<file path="src/rtl/switch_seq_pkg.sv">
// Shared constants, state encoding and helpers for the video switch route sequencer.
// SWITCH_SEQ_READBACK_EN adds the CHECK/CHECK_WAIT readback states.
package switch_seq_pkg;

    localparam logic [4:0] ADDR_CTRL       = 5'd0;
    localparam logic [4:0] ADDR_COMMIT     = 5'd3;
    localparam logic [4:0] ADDR_ROUTE_BASE = 5'd4;
    localparam logic [4:0] ADDR_CONSUME    = 5'd16;

    typedef enum logic [3:0] {
        INIT_EN,
        INIT_CM,
        IDLE,
        STAGE,
`ifdef SWITCH_SEQ_READBACK_EN
        CHECK,
        CHECK_WAIT,
`endif
        WAIT_EOP,
        COMMIT,
        GAP
    } seq_state_t;

    function automatic logic [7:0] onehot8(input logic [2:0] idx);
        return 8'd1 << idx;
    endfunction

endpackage

</file>
<file path="src/rtl/switch_seq_timeout.sv">
// Frame-boundary timeout counter: cleared per request, counts while enabled,
// flags expiry once TIMEOUT_CYCLES-1 is reached.
module switch_seq_timeout #(
    parameter int TIMEOUT_CYCLES = 1048576,
    parameter int TO_W           = 21
) (
    input  logic clock,
    input  logic reset,
    input  logic i_clear,
    input  logic i_enable,
    output logic o_expired
);

    logic [TO_W-1:0] r_count;

    always_ff @(posedge clock or negedge reset) begin
        if (!reset) begin
            r_count <= '0;
        end else if (i_clear) begin
            r_count <= '0;
        end else if (i_enable) begin
            r_count <= r_count + 1'b1;
        end
    end

    assign o_expired = (r_count == TO_W'(TIMEOUT_CYCLES - 1));

endmodule

</file>
<file path="src/rtl/switch_route_sequencer.sv">
// Avalon-MM master that initialises the 8x8 video switch and applies host route
// requests at frame boundaries. Optional readback check: SWITCH_SEQ_READBACK_EN.
module switch_route_sequencer
    import switch_seq_pkg::*;
#(
    parameter int NUM_PORTS      = 8,
    parameter int TIMEOUT_CYCLES = 1048576,
    parameter int TO_W           = 21
) (
    input  logic                 clock,
    input  logic                 reset,
    input  logic [NUM_PORTS-1:0] cfg_consume_mode,
    input  logic                 req_valid,
    output logic                 req_ready,
    input  logic [2:0]           req_output,
    input  logic [2:0]           req_input,
    input  logic                 req_disable,
    input  logic [NUM_PORTS-1:0] tap_valid,
    input  logic [NUM_PORTS-1:0] tap_ready,
    input  logic [NUM_PORTS-1:0] tap_eop,
    output logic                 m_write,
    output logic                 m_read,
    output logic [4:0]           m_address,
    output logic [31:0]          m_writedata,
    input  logic [31:0]          m_readdata,
    output logic                 done,
    output logic                 timeout_flag,
    output logic                 err
);

    seq_state_t r_state;
    seq_state_t w_next_state;
    logic       r_started;
    logic [2:0] r_out;
    logic [7:0] r_word;
    logic       r_done;
    logic       r_timeout_flag;

    logic w_accept;
    logic w_to_clear;
    logic w_to_enable;
    logic w_to_expired;
    logic w_flag_set;
    logic w_flag_clr;
    logic w_done_set;
    logic w_err_set;
    logic w_boundary;
    logic w_unused_readdata;

    assign w_boundary        = tap_valid[r_out] & tap_ready[r_out] & tap_eop[r_out];
    assign w_unused_readdata = ^m_readdata;

    switch_seq_timeout #(
        .TIMEOUT_CYCLES(TIMEOUT_CYCLES),
        .TO_W          (TO_W)
    ) u_timeout (
        .clock    (clock),
        .reset    (reset),
        .i_clear  (w_to_clear),
        .i_enable (w_to_enable),
        .o_expired(w_to_expired)
    );

    // r_started keeps the INIT_EN write off the bus while reset is still asserted
    always_ff @(posedge clock or negedge reset) begin
        if (!reset) begin
            r_state        <= INIT_EN;
            r_started      <= 1'b0;
            r_out          <= '0;
            r_word         <= '0;
            r_done         <= 1'b0;
            r_timeout_flag <= 1'b0;
        end else begin
            r_state   <= w_next_state;
            r_started <= 1'b1;
            r_done    <= w_done_set;
            if (w_accept) begin
                r_out  <= req_output;
                r_word <= req_disable ? 8'h00 : onehot8(req_input);
            end
            if (w_flag_set) begin
                r_timeout_flag <= 1'b1;
            end else if (w_flag_clr) begin
                r_timeout_flag <= 1'b0;
            end
        end
    end

    always_comb begin
        w_next_state = r_state;
        req_ready    = 1'b0;
        m_write      = 1'b0;
        m_read       = 1'b0;
        m_address    = '0;
        m_writedata  = '0;
        w_accept     = 1'b0;
        w_to_clear   = 1'b0;
        w_to_enable  = 1'b0;
        w_flag_set   = 1'b0;
        w_flag_clr   = 1'b0;
        w_done_set   = 1'b0;
        w_err_set    = 1'b0;
        case (r_state)
            INIT_EN: begin
                if (r_started) begin
                    m_write      = 1'b1;
                    m_address    = ADDR_CTRL;
                    m_writedata  = 32'd1;
                    w_next_state = INIT_CM;
                end
            end
            INIT_CM: begin
                m_write      = 1'b1;
                m_address    = ADDR_CONSUME;
                m_writedata  = 32'(cfg_consume_mode);
                w_next_state = IDLE;
            end
            IDLE: begin
                req_ready = 1'b1;
                if (req_valid) begin
                    w_accept     = 1'b1;
                    w_to_clear   = 1'b1;
                    w_next_state = STAGE;
                end
            end
            // The timeout window runs from the staging write, so STAGE counts too
            STAGE: begin
                m_write     = 1'b1;
                m_address   = ADDR_ROUTE_BASE + {2'b00, r_out};
                m_writedata = {24'b0, r_word};
                w_to_enable = 1'b1;
`ifdef SWITCH_SEQ_READBACK_EN
                w_next_state = CHECK;
`else
                w_next_state = WAIT_EOP;
`endif
            end
`ifdef SWITCH_SEQ_READBACK_EN
            CHECK: begin
                m_read       = 1'b1;
                m_address    = ADDR_ROUTE_BASE + {2'b00, r_out};
                w_to_enable  = 1'b1;
                w_next_state = CHECK_WAIT;
            end
            CHECK_WAIT: begin
                w_to_enable = 1'b1;
                if (m_readdata[7:0] != r_word) begin
                    w_err_set    = 1'b1;
                    w_done_set   = 1'b1;
                    w_next_state = IDLE;
                end else begin
                    w_next_state = WAIT_EOP;
                end
            end
`endif
            // A boundary wins over a coincident timeout
            WAIT_EOP: begin
                w_to_enable = 1'b1;
                if (w_boundary) begin
                    w_flag_clr   = 1'b1;
                    w_next_state = COMMIT;
                end else if (w_to_expired) begin
                    w_flag_set   = 1'b1;
                    w_next_state = COMMIT;
                end
            end
            COMMIT: begin
                m_write      = 1'b1;
                m_address    = ADDR_COMMIT;
                m_writedata  = 32'd1;
                w_next_state = GAP;
            end
            GAP: begin
                w_done_set   = 1'b1;
                w_next_state = IDLE;
            end
            default: w_next_state = INIT_EN;
        endcase
    end

`ifdef SWITCH_SEQ_READBACK_EN
    logic r_err;

    always_ff @(posedge clock or negedge reset) begin
        if (!reset) begin
            r_err <= 1'b0;
        end else if (w_err_set) begin
            r_err <= 1'b1;
        end
    end

    assign err = r_err;
`else
    assign err = 1'b0;
`endif

    assign done         = r_done;
    assign timeout_flag = r_timeout_flag;

endmodule
</file>
<file path="config.mk">
export PLATFORM = asap7
export DESIGN_NAME = switch_route_sequencer
export DESIGN_NICKNAME = d
export VERILOG_FILES = /design/src/rtl/switch_seq_pkg.sv /design/src/rtl/switch_seq_timeout.sv /design/src/rtl/switch_route_sequencer.sv
export SDC_FILE = /design/constraint.sdc
export NUM_CORES = 1
export LEC_CHECK = 0
export ABC_AREA = 1
export BUFFER_PORTS_ARGS = -buffer_cell BUFx2_ASAP7_75t_R
export CORE_MARGIN = 2
export CORE_UTILIZATION = 37
export CORNER = TC
export CTS_CLUSTER_SIZE = 30
export DETAILED_ROUTE_END_ITERATION = 6
export HOLD_SLACK_MARGIN = 15.0
export PLACE_DENSITY = 0.64
export REMOVE_ABC_BUFFERS = 1
export SKIP_LAST_GASP = 1
export SYNTH_ARGS = -nofsm -noshare
export SYNTH_HDL_FRONTEND = slang
export SYNTH_SLANG_ARGS = --single-unit
</file>
<file path="constraint.sdc">
# times in ps, capacitances in fF
create_clock -name clock -period 340 [get_ports clock]
set_input_delay 68 -clock clock [delete_from_list [all_inputs] [get_ports clock]]
set_output_delay 68 -clock clock [all_outputs]
set_load 2 [all_outputs]
</file>
==> results of run 1 <==
[state kept, by name (all words and copies together), names as in the netlist]
register / cells
r_started: 1
r_state: 3
r_word: 8
timeout_flag: 1
u_timeout.r_count: 21
r_out: 3
done: 1
[worst max-delay path, cell delays in order (launching register included)]
cell and delay (ps):
DFFASRHQNx1 83, INVx3 21, AND3x1 29, AO21x1 26, OR3x1 26, BUFx2 22
[path summary, 6_finish.rpt]
kind,endpoint,slack (ps)
min,r_out[2],30
max,m_writedata[0],13
min reg2reg,u_timeout.r_count[6],63
min in group asynchronous,r_word[6],38
max in group asynchronous,u_timeout.r_count[4],263
max reg2reg,u_timeout.r_count[8],22
[metal layers]
metal / vias to the layer above / track usage / wire [um]
M1: 1152 / - / -
M2: 1550 / 0.120 / 368
M3: 158 / 0.0910 / 370
M4: 42 / 0.0185 / 72
M5: 0 / 0.0152 / 43
M6: 0 / 0 / 0
M7: - / 0 / 0
[through the flow]
step / area, sq um / setup TNS [ps]
after floorplan: 39.9 / -743
after global placement: 46.8 / 0
after detailed placement: 46.8 / 0
after CTS: 47.7 / 0
after global routing: 48.1 / 0
final: 48.1 / 0
[power groups by stage]
stage	logic, W	clock network (W)	registers [W]
after global routing	0.000322	0.0000882	0.000160
after floorplan	0.000221	0	0.000164
after global placement	0.000289	0	0.000163
after CTS	0.000296	0.0000846	0.000158
after detailed placement	0.000291	0	0.000163
final	0.000304	0.0000824	0.000158
[Yosys cell counts, drive strengths merged, types with 2 or more instances]
cell / instances
NOR3: 2
AND2: 21
AO21: 19
AO32: 7
NAND3: 3
NAND2: 39
NOR2: 45
DFFASRHQN: 38
BUF: 34
OA21: 4
AND3: 12
AOI211: 2
OAI21: 15
OR3: 5
AOI21: 15
INV: 45
AND4: 2
OR4: 9
XOR2: 3
[area by class of cell]
cell class                      instances  area, sq um
Clock buffer                            8        0.816
Tap cell                               74         2.16
Timing Repair Buffer                   67         5.13
Inverter                               45         2.08
Tie cell                               65         2.84
Fill cell                             586         55.0
Multi-Input combinational cell        204         20.6
Sequential cell                        38         14.4
[logic make-up (layout without fill, tap and decap cells)]
group                  count (synthesis)  count (layout)
flip-flops                            38              38
buffers and inverters                 79             120
AO/OA/AOI/OAI                         63              63
other                                  2              65
AND/OR/NAND/NOR                      138             138
XOR/XNOR                               3               3
[what timing repair did]
item                                    CTS  global route
resized for setup                         0             0
setup buffers                             1             3
hold buffers                              0             0
endpoints found under the hold margin     0             0
pin swaps                                 0             1
endpoints found under the setup margin    1             1
[placed cells by master, fill, tap and decap left out]
cell type    count
AND2x2          21
AND3x1           9
AND3x2           1
AND3x4           2
AND4x1           2
AO21x1          19
AO32x1           7
AOI211x1         2
AOI21x1         15
BUFx10           1
BUFx2           64
BUFx3            7
BUFx6f           2
BUFx8            1
DFFASRHQNx1     38
INVx1           40
INVx2            3
INVx3            1
INVx4            1
NAND2x1         36
NAND2x2          3
NAND3x1          3
NOR2x1          41
NOR2x2           4
NOR3x1           2
OA21x2           4
OA22x2           1
OAI21x1         15
OR3x1            5
OR4x1            9
TIEHIx1         39
TIELOx1         26
XOR2x2           3
==> flow_summary.json, run 1 <==
{
  "vias": 2902,
  "initial_core_util": 0.387,
  "cp-start-kind": "flop",
  "drc_errors": 0,
  "power_frac_seq": 0.290,
  "synth_area_leader_cell": "DFFASRHQNx1",
  "place_inst": 489,
  "holdWs_ps": 29.5,
  "synth.top_cell.area_share": 0.362,
  "worst_pin_slew_ps": 168,
  "post-route-util": 0.466,
  "pre_cts_ws_ps": 38.0,
  "cp.required_ps": 272,
  "rsz0062_at_grt": "false",
  "max_freq_mhz": 3050,
  "routed_wirelength_um": 855,
  "vias_per_cell": 5.79,
  "ys_warn_count": 1,
  "p_leak_nw": 32.6,
  "worstSetupPathType": "reg -> out",
  "fin_cells": 501,
  "min_from": "req_output[2]",
  "cts_htree_levels": 2,
  "end_kind": "primary output",
  "cellInternalPower_w": 0.000301,
  "numCtsBuffers": 5,
  "place_congestion": 0.528,
  "hp-class": "in -> reg",
  "area_growth_pct": 20.6,
  "slew_headroom": 0.474,
  "async_reset_ff_frac": 1.00,
  "status": "completed",
  "crit_arrival_ps": 259,
  "r2r_cells": 9,
  "drt_iter0_drc": 62,
  "cts_tree": "done",
  "grt_pass1_vias": 2715,
  "synthFlopType": "DFFASRHQNx1",
  "syn-cell-area_sq_um": 39.8,
  "drv_slew": 0,
  "root_buffer": "BUFx2",
  "critPathMaxFanout": 7,
  "syn_inst": 323,
  "chipHeight_um": 14.4,
  "seq_area_frac_synth": 0.362,
  "synth_xor_area_frac": 0.0121,
  "dieWidth_um": 14.4,
  "core_area_sq_um": 103,
  "drv_cap": 0,
  "switching_power_w": 0.000243,
  "holdPathStages": 2,
  "ys_seq_elements": 38,
  "postRouteAntennaNets": 0,
  "first_pass_iters": 3,
  "clk_pin_slew_ps": 36,
  "ys_top_cells_by_area": "DFFASRHQNx1 36%, NOR2x1 9.0%, NAND2x1 7.9%",
  "ioPinCount": 117,
  "clock_path_buffers": 2,
  "p_total_w": 0.000544,
  "dieArea_sq_um": 207,
  "rows": 37,
  "skew_ps": 5.49,
  "min_period_over_period": 0.963,
  "p_sw_frac": 0.447,
  "setup_viol": 0,
  "hold_viol": 0,
  "dp_hpwl_um": 696,
  "reg2reg_from": "r_state[0]",
  "setup_slack_ps": 12.6,
  "syn_area_per_cell_sq_um": 0.123,
  "diodes": 0,
  "synth_comb_area_leader": "simple AND/OR/NAND/NOR gates",
  "synth_cell_types": 31,
  "p_clk_frac": 0.151,
  "combPwrFrac": 0.559,
  "grt-ovfl-total": 0,
  "grt.total_usage": 0.0499,
  "yosys.area_share.simple": 0.333,
  "grt_pass1_wl_um": 1380,
  "synth_compound_gate_area_share": 0.173,
  "layout-drive-gt1-share": 0.279,
  "powerDensity_mw_per_mm2": 11300,
  "grt_max_degree": 39,
  "cts_sinks": 38,
  "wire_per_inst_um": 1.71,
  "layout.nets": 500,
  "synth_fa_ha_area_frac": 0,
  "port_buffers": 58,
  "crit_start": "r_state[2]",
  "clkLatencyLatePin_ps": 53,
  "irDropWorstVdd_mv": 4.69,
  "min_period_ps": 327
}
No activity file was read; power rests on OpenSTA's default activity.
==> run 2: changes to the inputs <==
--- a/config.mk
+++ b/config.mk
@@ -8,12 +8,12 @@
 export ABC_AREA = 1
 export BUFFER_PORTS_ARGS = -buffer_cell BUFx2_ASAP7_75t_R
 export CORE_MARGIN = 2
-export CORE_UTILIZATION = 37
+export CORE_UTILIZATION = 51
 export CORNER = TC
 export CTS_CLUSTER_SIZE = 30
 export DETAILED_ROUTE_END_ITERATION = 6
 export HOLD_SLACK_MARGIN = 15.0
-export PLACE_DENSITY = 0.64
+export PLACE_DENSITY = 0.83
 export REMOVE_ABC_BUFFERS = 1
 export SKIP_LAST_GASP = 1
 export SYNTH_ARGS = -nofsm -noshare
==> run 2 against run 1 <==
Maximum frequency barely moved. Cell area shrank 0.52%. Combinational power about the same. Die area fell by 20%. Sequential share of layout area is 0.16 points higher. Power down 0.20%. Critical path type unchanged. Highest routed layer unchanged.
==> flow_summary.json, run 2 (same netlist as run 1, synthesis figures left out) <==
{
  "cts_htree_levels": 2,
  "mostFrequentLayoutCells": "63 x BUFx2, 41 x NOR2x1, 40 x INVx1",
  "min_period_ps": 327,
  "rsz0062_at_grt": "false",
  "dieWidth_um": 12.8,
  "skew_ps": 5.02,
  "grt_max_degree": 39,
  "port_buffers": 58,
  "core_area_sq_um": 75.6,
  "clock_path_buffers": 2,
  "fin_cells": 492,
  "wire_per_inst_um": 1.66,
  "cts_sinks": 38,
  "r2r_end": "u_timeout.r_count[6]",
  "r2r_cells": 9,
  "holdPathStages": 2,
  "layout_commonest_cell": "BUFx2",
  "vias": 2921,
  "chipHeight_um": 12.8,
  "p_sw_frac": 0.448,
  "grt.total_usage": 0.0592,
  "largest_reg_flops": 21,
  "dieArea_sq_um": 165,
  "drt_iter0_drc": 68,
  "routed_wirelength_um": 817,
  "first_pass_iters": 4,
  "cp_cell_sequence": "INVx3 -> AND3x1 -> AO21x1 -> OR3x1 -> BUFx2",
  "initial_core_util": 0.527,
  "cpLargestDelayFamily": "flip-flops",
  "drc_errors": 0,
  "grt_pass1_wl_um": 1300,
  "switching_power_w": 0.000243,
  "end_kind": "primary output",
  "place_inst": 479,
  "hold_end": "r_out[1]",
  "cp.required_ps": 272,
  "dp_hpwl_um": 673,
  "p_leak_nw": 32.6,
  "reg2reg_from": "r_state[0]",
  "irDropWorstVdd_mv": 3.30,
  "drv_cap": 0,
  "cp-start-kind": "flop",
  "grt-ovfl-total": 0,
  "combPwrFrac": 0.557,
  "ctsHoldBuffers": 0,
  "cellInternalPower_w": 0.000300,
  "cts_tree": "done",
  "min_period_over_period": 0.963,
  "crit_path_max_incr_delay_ps": 82,
  "layout-drive-gt1-share": 0.280,
  "critPathMaxFanout": 7,
  "area_growth_pct": 20.0,
  "setup_viol": 0,
  "postRouteAntennaNets": 0,
  "crit_buf_inv": 2,
  "worst_pin_slew_ps": 168,
  "crit_path_top_delay_cell": "DFFASRHQNx1",
  "root_buffer": "BUFx2",
  "power_frac_seq": 0.290,
  "p_clk_frac": 0.153,
  "ioPinCount": 117,
  "clk_pin_slew_ps": 36,
  "route.m4.wl_um": 84,
  "crit_arrival_ps": 259,
  "m3_length_um": 367,
  "slew_headroom": 0.475,
  "max_freq_mhz": 3050,
  "status": "completed",
  "worstSetupPathType": "reg -> out",
  "vias_per_cell": 5.94,
  "p_total_w": 0.000543,
  "top_register": "u_timeout.r_count",
  "diodes": 0,
  "reg_top3": "u_timeout.r_count x21, r_word x8",
  "powerDensity_mw_per_mm2": 11400,
  "clkLatencyLatePin_ps": 54,
  "r2r_setup_slack_ps": 20,
  "grt_pass1_vias": 2725,
  "rows": 32,
  "layout.nets": 501,
  "min_from": "req_output[1]",
  "numCtsBuffers": 5,
  "drv_slew": 0,
  "nFillCells": 445,
  "hp-class": "in -> reg",
  "ctsResizeCount": 0,
  "hold_viol": 0,
  "m2_length_um": 325,
  "place_congestion": 0.541,
  "path_depth": 5
}
[run 2: changes by cell type in the layout (fill, tap and decap cells not counted), sizes merged]
cell,before,now
INV,45,46
[run 2: worst register-to-register path: stages, from the launching register on]
cell and delay [ps]:
DFFASRHQNx1 69, INVx2 23, AND3x4 36, BUFx3 23, BUFx3 24, NOR2x2 31
AOI21x1 37, NAND2x1 29, NAND2x1 15, AOI21x1 15
[run 2: power groups by stage]
stage                     Clock [W]  Sequential, W  Combinational (W)
after global placement            0       0.000162           0.000285
after detailed placement          0       0.000163           0.000288
after global routing      0.0000880       0.000160           0.000319
final                     0.0000831       0.000158           0.000302
after CTS                 0.0000837       0.000158           0.000293
after floorplan                   0       0.000164           0.000221
[run 2: area by class of cell]
cell class	instances	area (sq um)	area share
Multi-Input combinational cell	204	20.6	0.431
Sequential cell	38	14.4	0.301
Timing Repair Buffer	68	5.16	0.108
Tie cell	65	2.84	0.0595
Inverter	45	2.08	0.0436
Tap cell	64	1.87	0.0390
Clock buffer	7	0.744	0.0156
Clock inverter	1	0.0875	0.00183
[run 2: layer usage]
layer  GRT usage  part of all wire  vias up
M2         0.136              0.40     1551
M1             -                 -     1154
M7             0                 0        -
M3         0.115              0.45      174
M5        0.0178             0.049        0
M4        0.0198              0.10       42
M6             0                 0        0
[run 2: worst max-delay path by stage]
stage	start	slack, ps	to
2_1_floorplan	r_state[2]	-69	u_timeout.r_count[6]
3_3_place_gp	r_state[0]	46	u_timeout.r_count[8]
3_5_place_dp	r_state[0]	42	u_timeout.r_count[8]
4_1_cts	r_state[2]	5	m_writedata[0]
5_1_grt	r_state[2]	0.8	m_writedata[0]
6_report	r_state[2]	13	m_writedata[0]
[run 2: repair_timing]
| item | 4_1_cts | 5_1_grt |
|---|---|---|
| setup buffers | 1 | 4 |
| pin swaps | 0 | 1 |
| endpoints found under the setup margin | 1 | 1 |
[run 2: metrics by stage]
stage / TNS, ps / worst slack (ps) / cell area (sq um) / hold slack [ps] / util
floorplan: -743 / -69.4 / 39.9 / 46.8 / -
CTS: 0 / 5.35 / 47.4 / 27.5 / 0.627
global placement: 0 / 45.9 / 46.5 / 64.4 / 0.615
detailed placement: 0 / 42.1 / 46.5 / 66.6 / 0.615
finish: 0 / 12.6 / 47.8 / 28.3 / 0.633
global route: 0 / 0.796 / 47.8 / 24.3 / 0.633
==> run 3: changes to the inputs <==
--- a/config.mk
+++ b/config.mk
@@ -7,13 +7,16 @@
 export LEC_CHECK = 0
 export ABC_AREA = 1
 export BUFFER_PORTS_ARGS = -buffer_cell BUFx2_ASAP7_75t_R
+export CELL_PAD_IN_SITES_DETAIL_PLACEMENT = 1
+export CELL_PAD_IN_SITES_GLOBAL_PLACEMENT = 2
 export CORE_MARGIN = 2
-export CORE_UTILIZATION = 51
+export CORE_UTILIZATION = 31
 export CORNER = TC
 export CTS_CLUSTER_SIZE = 30
 export DETAILED_ROUTE_END_ITERATION = 6
 export HOLD_SLACK_MARGIN = 15.0
-export PLACE_DENSITY = 0.83
+export PLACE_DENSITY = 0.84
+export RECOVER_POWER = 50
 export REMOVE_ABC_BUFFERS = 1
 export SKIP_LAST_GASP = 1
 export SYNTH_ARGS = -nofsm -noshare
==> constraint.sdc (replaced) <==
# times in ps, capacitances in fF
create_clock -name clock -period 370 [get_ports clock]
set_input_delay 74 -clock clock [delete_from_list [all_inputs] [get_ports clock]]
set_output_delay 74 -clock clock [all_outputs]
set_load 2 [all_outputs]
==> run 3 against run 2 <==
Register-to-register slack improved by 17 ps. Sequential share of layout area rose by 0.083 points. Clock-buffer cell count fell by 2. Power fell by 10%. Critical endpoint unchanged. Worst hold slack improved by 5.5 ps. Setup slack barely moved. Sequential power fell by 7%. Routed wire length rose by 12%. Largest cell class unchanged. Cell area fell by 0.27%.
==> flow_summary.json, run 3 (same netlist as run 1, synthesis figures left out) <==
{
  "diodes": 0,
  "p_clk_frac": 0.153,
  "holdWs_ps": 33.9,
  "holdPathStages": 2,
  "setup_slack_ps": 12.6,
  "grt_max_degree": 39,
  "rsz0062_at_grt": "false",
  "dieArea_sq_um": 235,
  "nFillCells": 839,
  "crit_arrival_ps": 283,
  "layout.nets": 496,
  "cts_sinks": 38,
  "clock_path_buffers": 2,
  "wire_per_inst_um": 1.82,
  "dp_hpwl_um": 733,
  "cts_htree_levels": 2,
  "layout_commonest_cell": "BUFx2",
  "post-route-util": 0.383,
  "drv_cap": 0,
  "slew_headroom": 0.441,
  "hp-class": "in -> reg",
  "cp-start-kind": "flop",
  "initial_core_util": 0.320,
  "m2_length_um": 364,
  "irDropWorstVdd_mv": 4.85,
  "p_sw_frac": 0.469,
  "r2r_setup_slack_ps": 36,
  "ioPinCount": 117,
  "pre_cts_ws_ps": 57.9,
  "end_kind": "primary output",
  "drv_slew": 0,
  "reg2reg_from": "r_state[1]",
  "setup_tns_ps": 0,
  "setup_viol": 0,
  "core_area_sq_um": 124,
  "ctsResizeCount": 0,
  "r2r_cells": 7,
  "min_period_over_period": 0.966,
  "mostFrequentLayoutCells": "60 x BUFx2, 41 x NOR2x1, 40 x INVx1",
  "r2r_end": "u_timeout.r_count[8]",
  "largest_reg_flops": 21,
  "min_period_ps": 357,
  "hold_viol": 0,
  "critPathMaxFanout": 16,
  "grt_pass1_wl_um": 1440,
  "combPwrFrac": 0.545,
  "power_frac_seq": 0.302,
  "clk_pin_slew_ps": 26,
  "cellInternalPower_w": 0.000259,
  "postCtsSetupRepairBufs": 0,
  "area_growth_pct": 19.7,
  "min_from": "req_output[1]",
  "vias_per_cell": 5.73,
  "dieWidth_um": 15.3,
  "max_freq_mhz": 2800,
  "p_leak_nw": 31.5,
  "cts_tree": "done",
  "postRouteAntennaNets": 0,
  "route.m4.wl_um": 68,
  "top_register": "u_timeout.r_count",
  "port_buffers": 58,
  "worst_pin_slew_ps": 179,
  "ctsHoldBuffers": 0,
  "grt-ovfl-total": 0,
  "switching_power_w": 0.000229,
  "layout-drive-gt1-share": 0.270,
  "root_buffer": "BUFx4",
  "rows": 41,
  "powerDensity_mw_per_mm2": 10200,
  "vias": 2896,
  "reg_top3": "u_timeout.r_count x21, r_word x8",
  "skew_ps": 4.14,
  "status": "completed",
  "drt_iter0_drc": 71,
  "hold_end": "r_out[1]",
  "top_layer_used": "M5",
  "routed_wirelength_um": 918,
  "cp.required_ps": 296,
  "first_pass_iters": 2,
  "worstSetupPathType": "reg -> out",
  "place_congestion": 0.508,
  "grt_pass1_vias": 2828,
  "clkLatencyLatePin_ps": 58,
  "grt.total_usage": 0.0472,
  "numCtsBuffers": 5,
  "chipHeight_um": 15.3,
  "m3_length_um": 427,
  "drc_errors": 0
}
==> run 3: cell types whose count changed in the layout (fill, tap and decap cells not counted), sizes merged <==
cell and change:
INV +2, BUF -7
==> run 3: power groups by stage <==
stage / combinational, W / clock (W) / sequential (W)
2_1_floorplan: 0.000203 / 0 / 0.000151
3_3_place_gp: 0.000262 / 0 / 0.000151
3_5_place_dp: 0.000264 / 0 / 0.000151
4_1_cts: 0.000265 / 0.0000760 / 0.000149
5_1_grt: 0.000284 / 0.0000798 / 0.000149
6_report: 0.000266 / 0.0000745 / 0.000147
==> run 3: metrics by stage <==
stage,power [W],instance area (sq um),cells
finish,0.000488,47.7,505
global route,0.000513,47.7,505
CTS,0.000489,47.6,503
detailed placement,0.000416,46.8,495
global placement,0.000413,46.8,495
floorplan,0.000354,39.9,352
==> run 3: how the worst max path moves through the flow <==
| stage | startpoint | end | slack, ps | cells past startpoint |
|---|---|---|---|---|
| floorplan | r_state[2] | u_timeout.r_count[6] | -39 | 6 |
| global placement | r_state[2] | u_timeout.r_count[8] | 58 | 7 |
| detailed placement | r_state[2] | u_timeout.r_count[8] | 58 | 7 |
| CTS | r_state[1] | m_writedata[0] | 0.9 | 5 |
| global route | r_state[0] | m_writedata[0] | 0.06 | 5 |
| finish | r_state[0] | m_writedata[0] | 13 | 5 |
==> run 3: final cells by class <==
class	count	area, sq um	share of cell area
Multi-Input combinational cell	204	20.6	0.431
Tie cell	65	2.84	0.0596
Clock inverter	3	0.248	0.00520
Tap cell	82	2.39	0.0502
Clock buffer	5	0.510	0.0107
Sequential cell	38	14.4	0.302
Inverter	45	2.08	0.0437
Timing Repair Buffer	63	4.64	0.0972
==> run 3: critical path: stages, from the launching register on <==
cell	delay, ps
DFFASRHQNx1	77
INVx2	28
AND3x4	43
AO21x1	27
OR3x1	27
BUFx2	23
==> run 3: per-layer routing <==
| metal | vias to the layer above | GRT usage |
|---|---|---|
| M4 | 47 | 0.0145 |
| M7 | - | 0 |
| M6 | 0 | 0 |
| M1 | 1144 | - |
| M2 | 1580 | 0.104 |
| M3 | 125 | 0.0927 |
| M5 | 0 | 0.0193 |
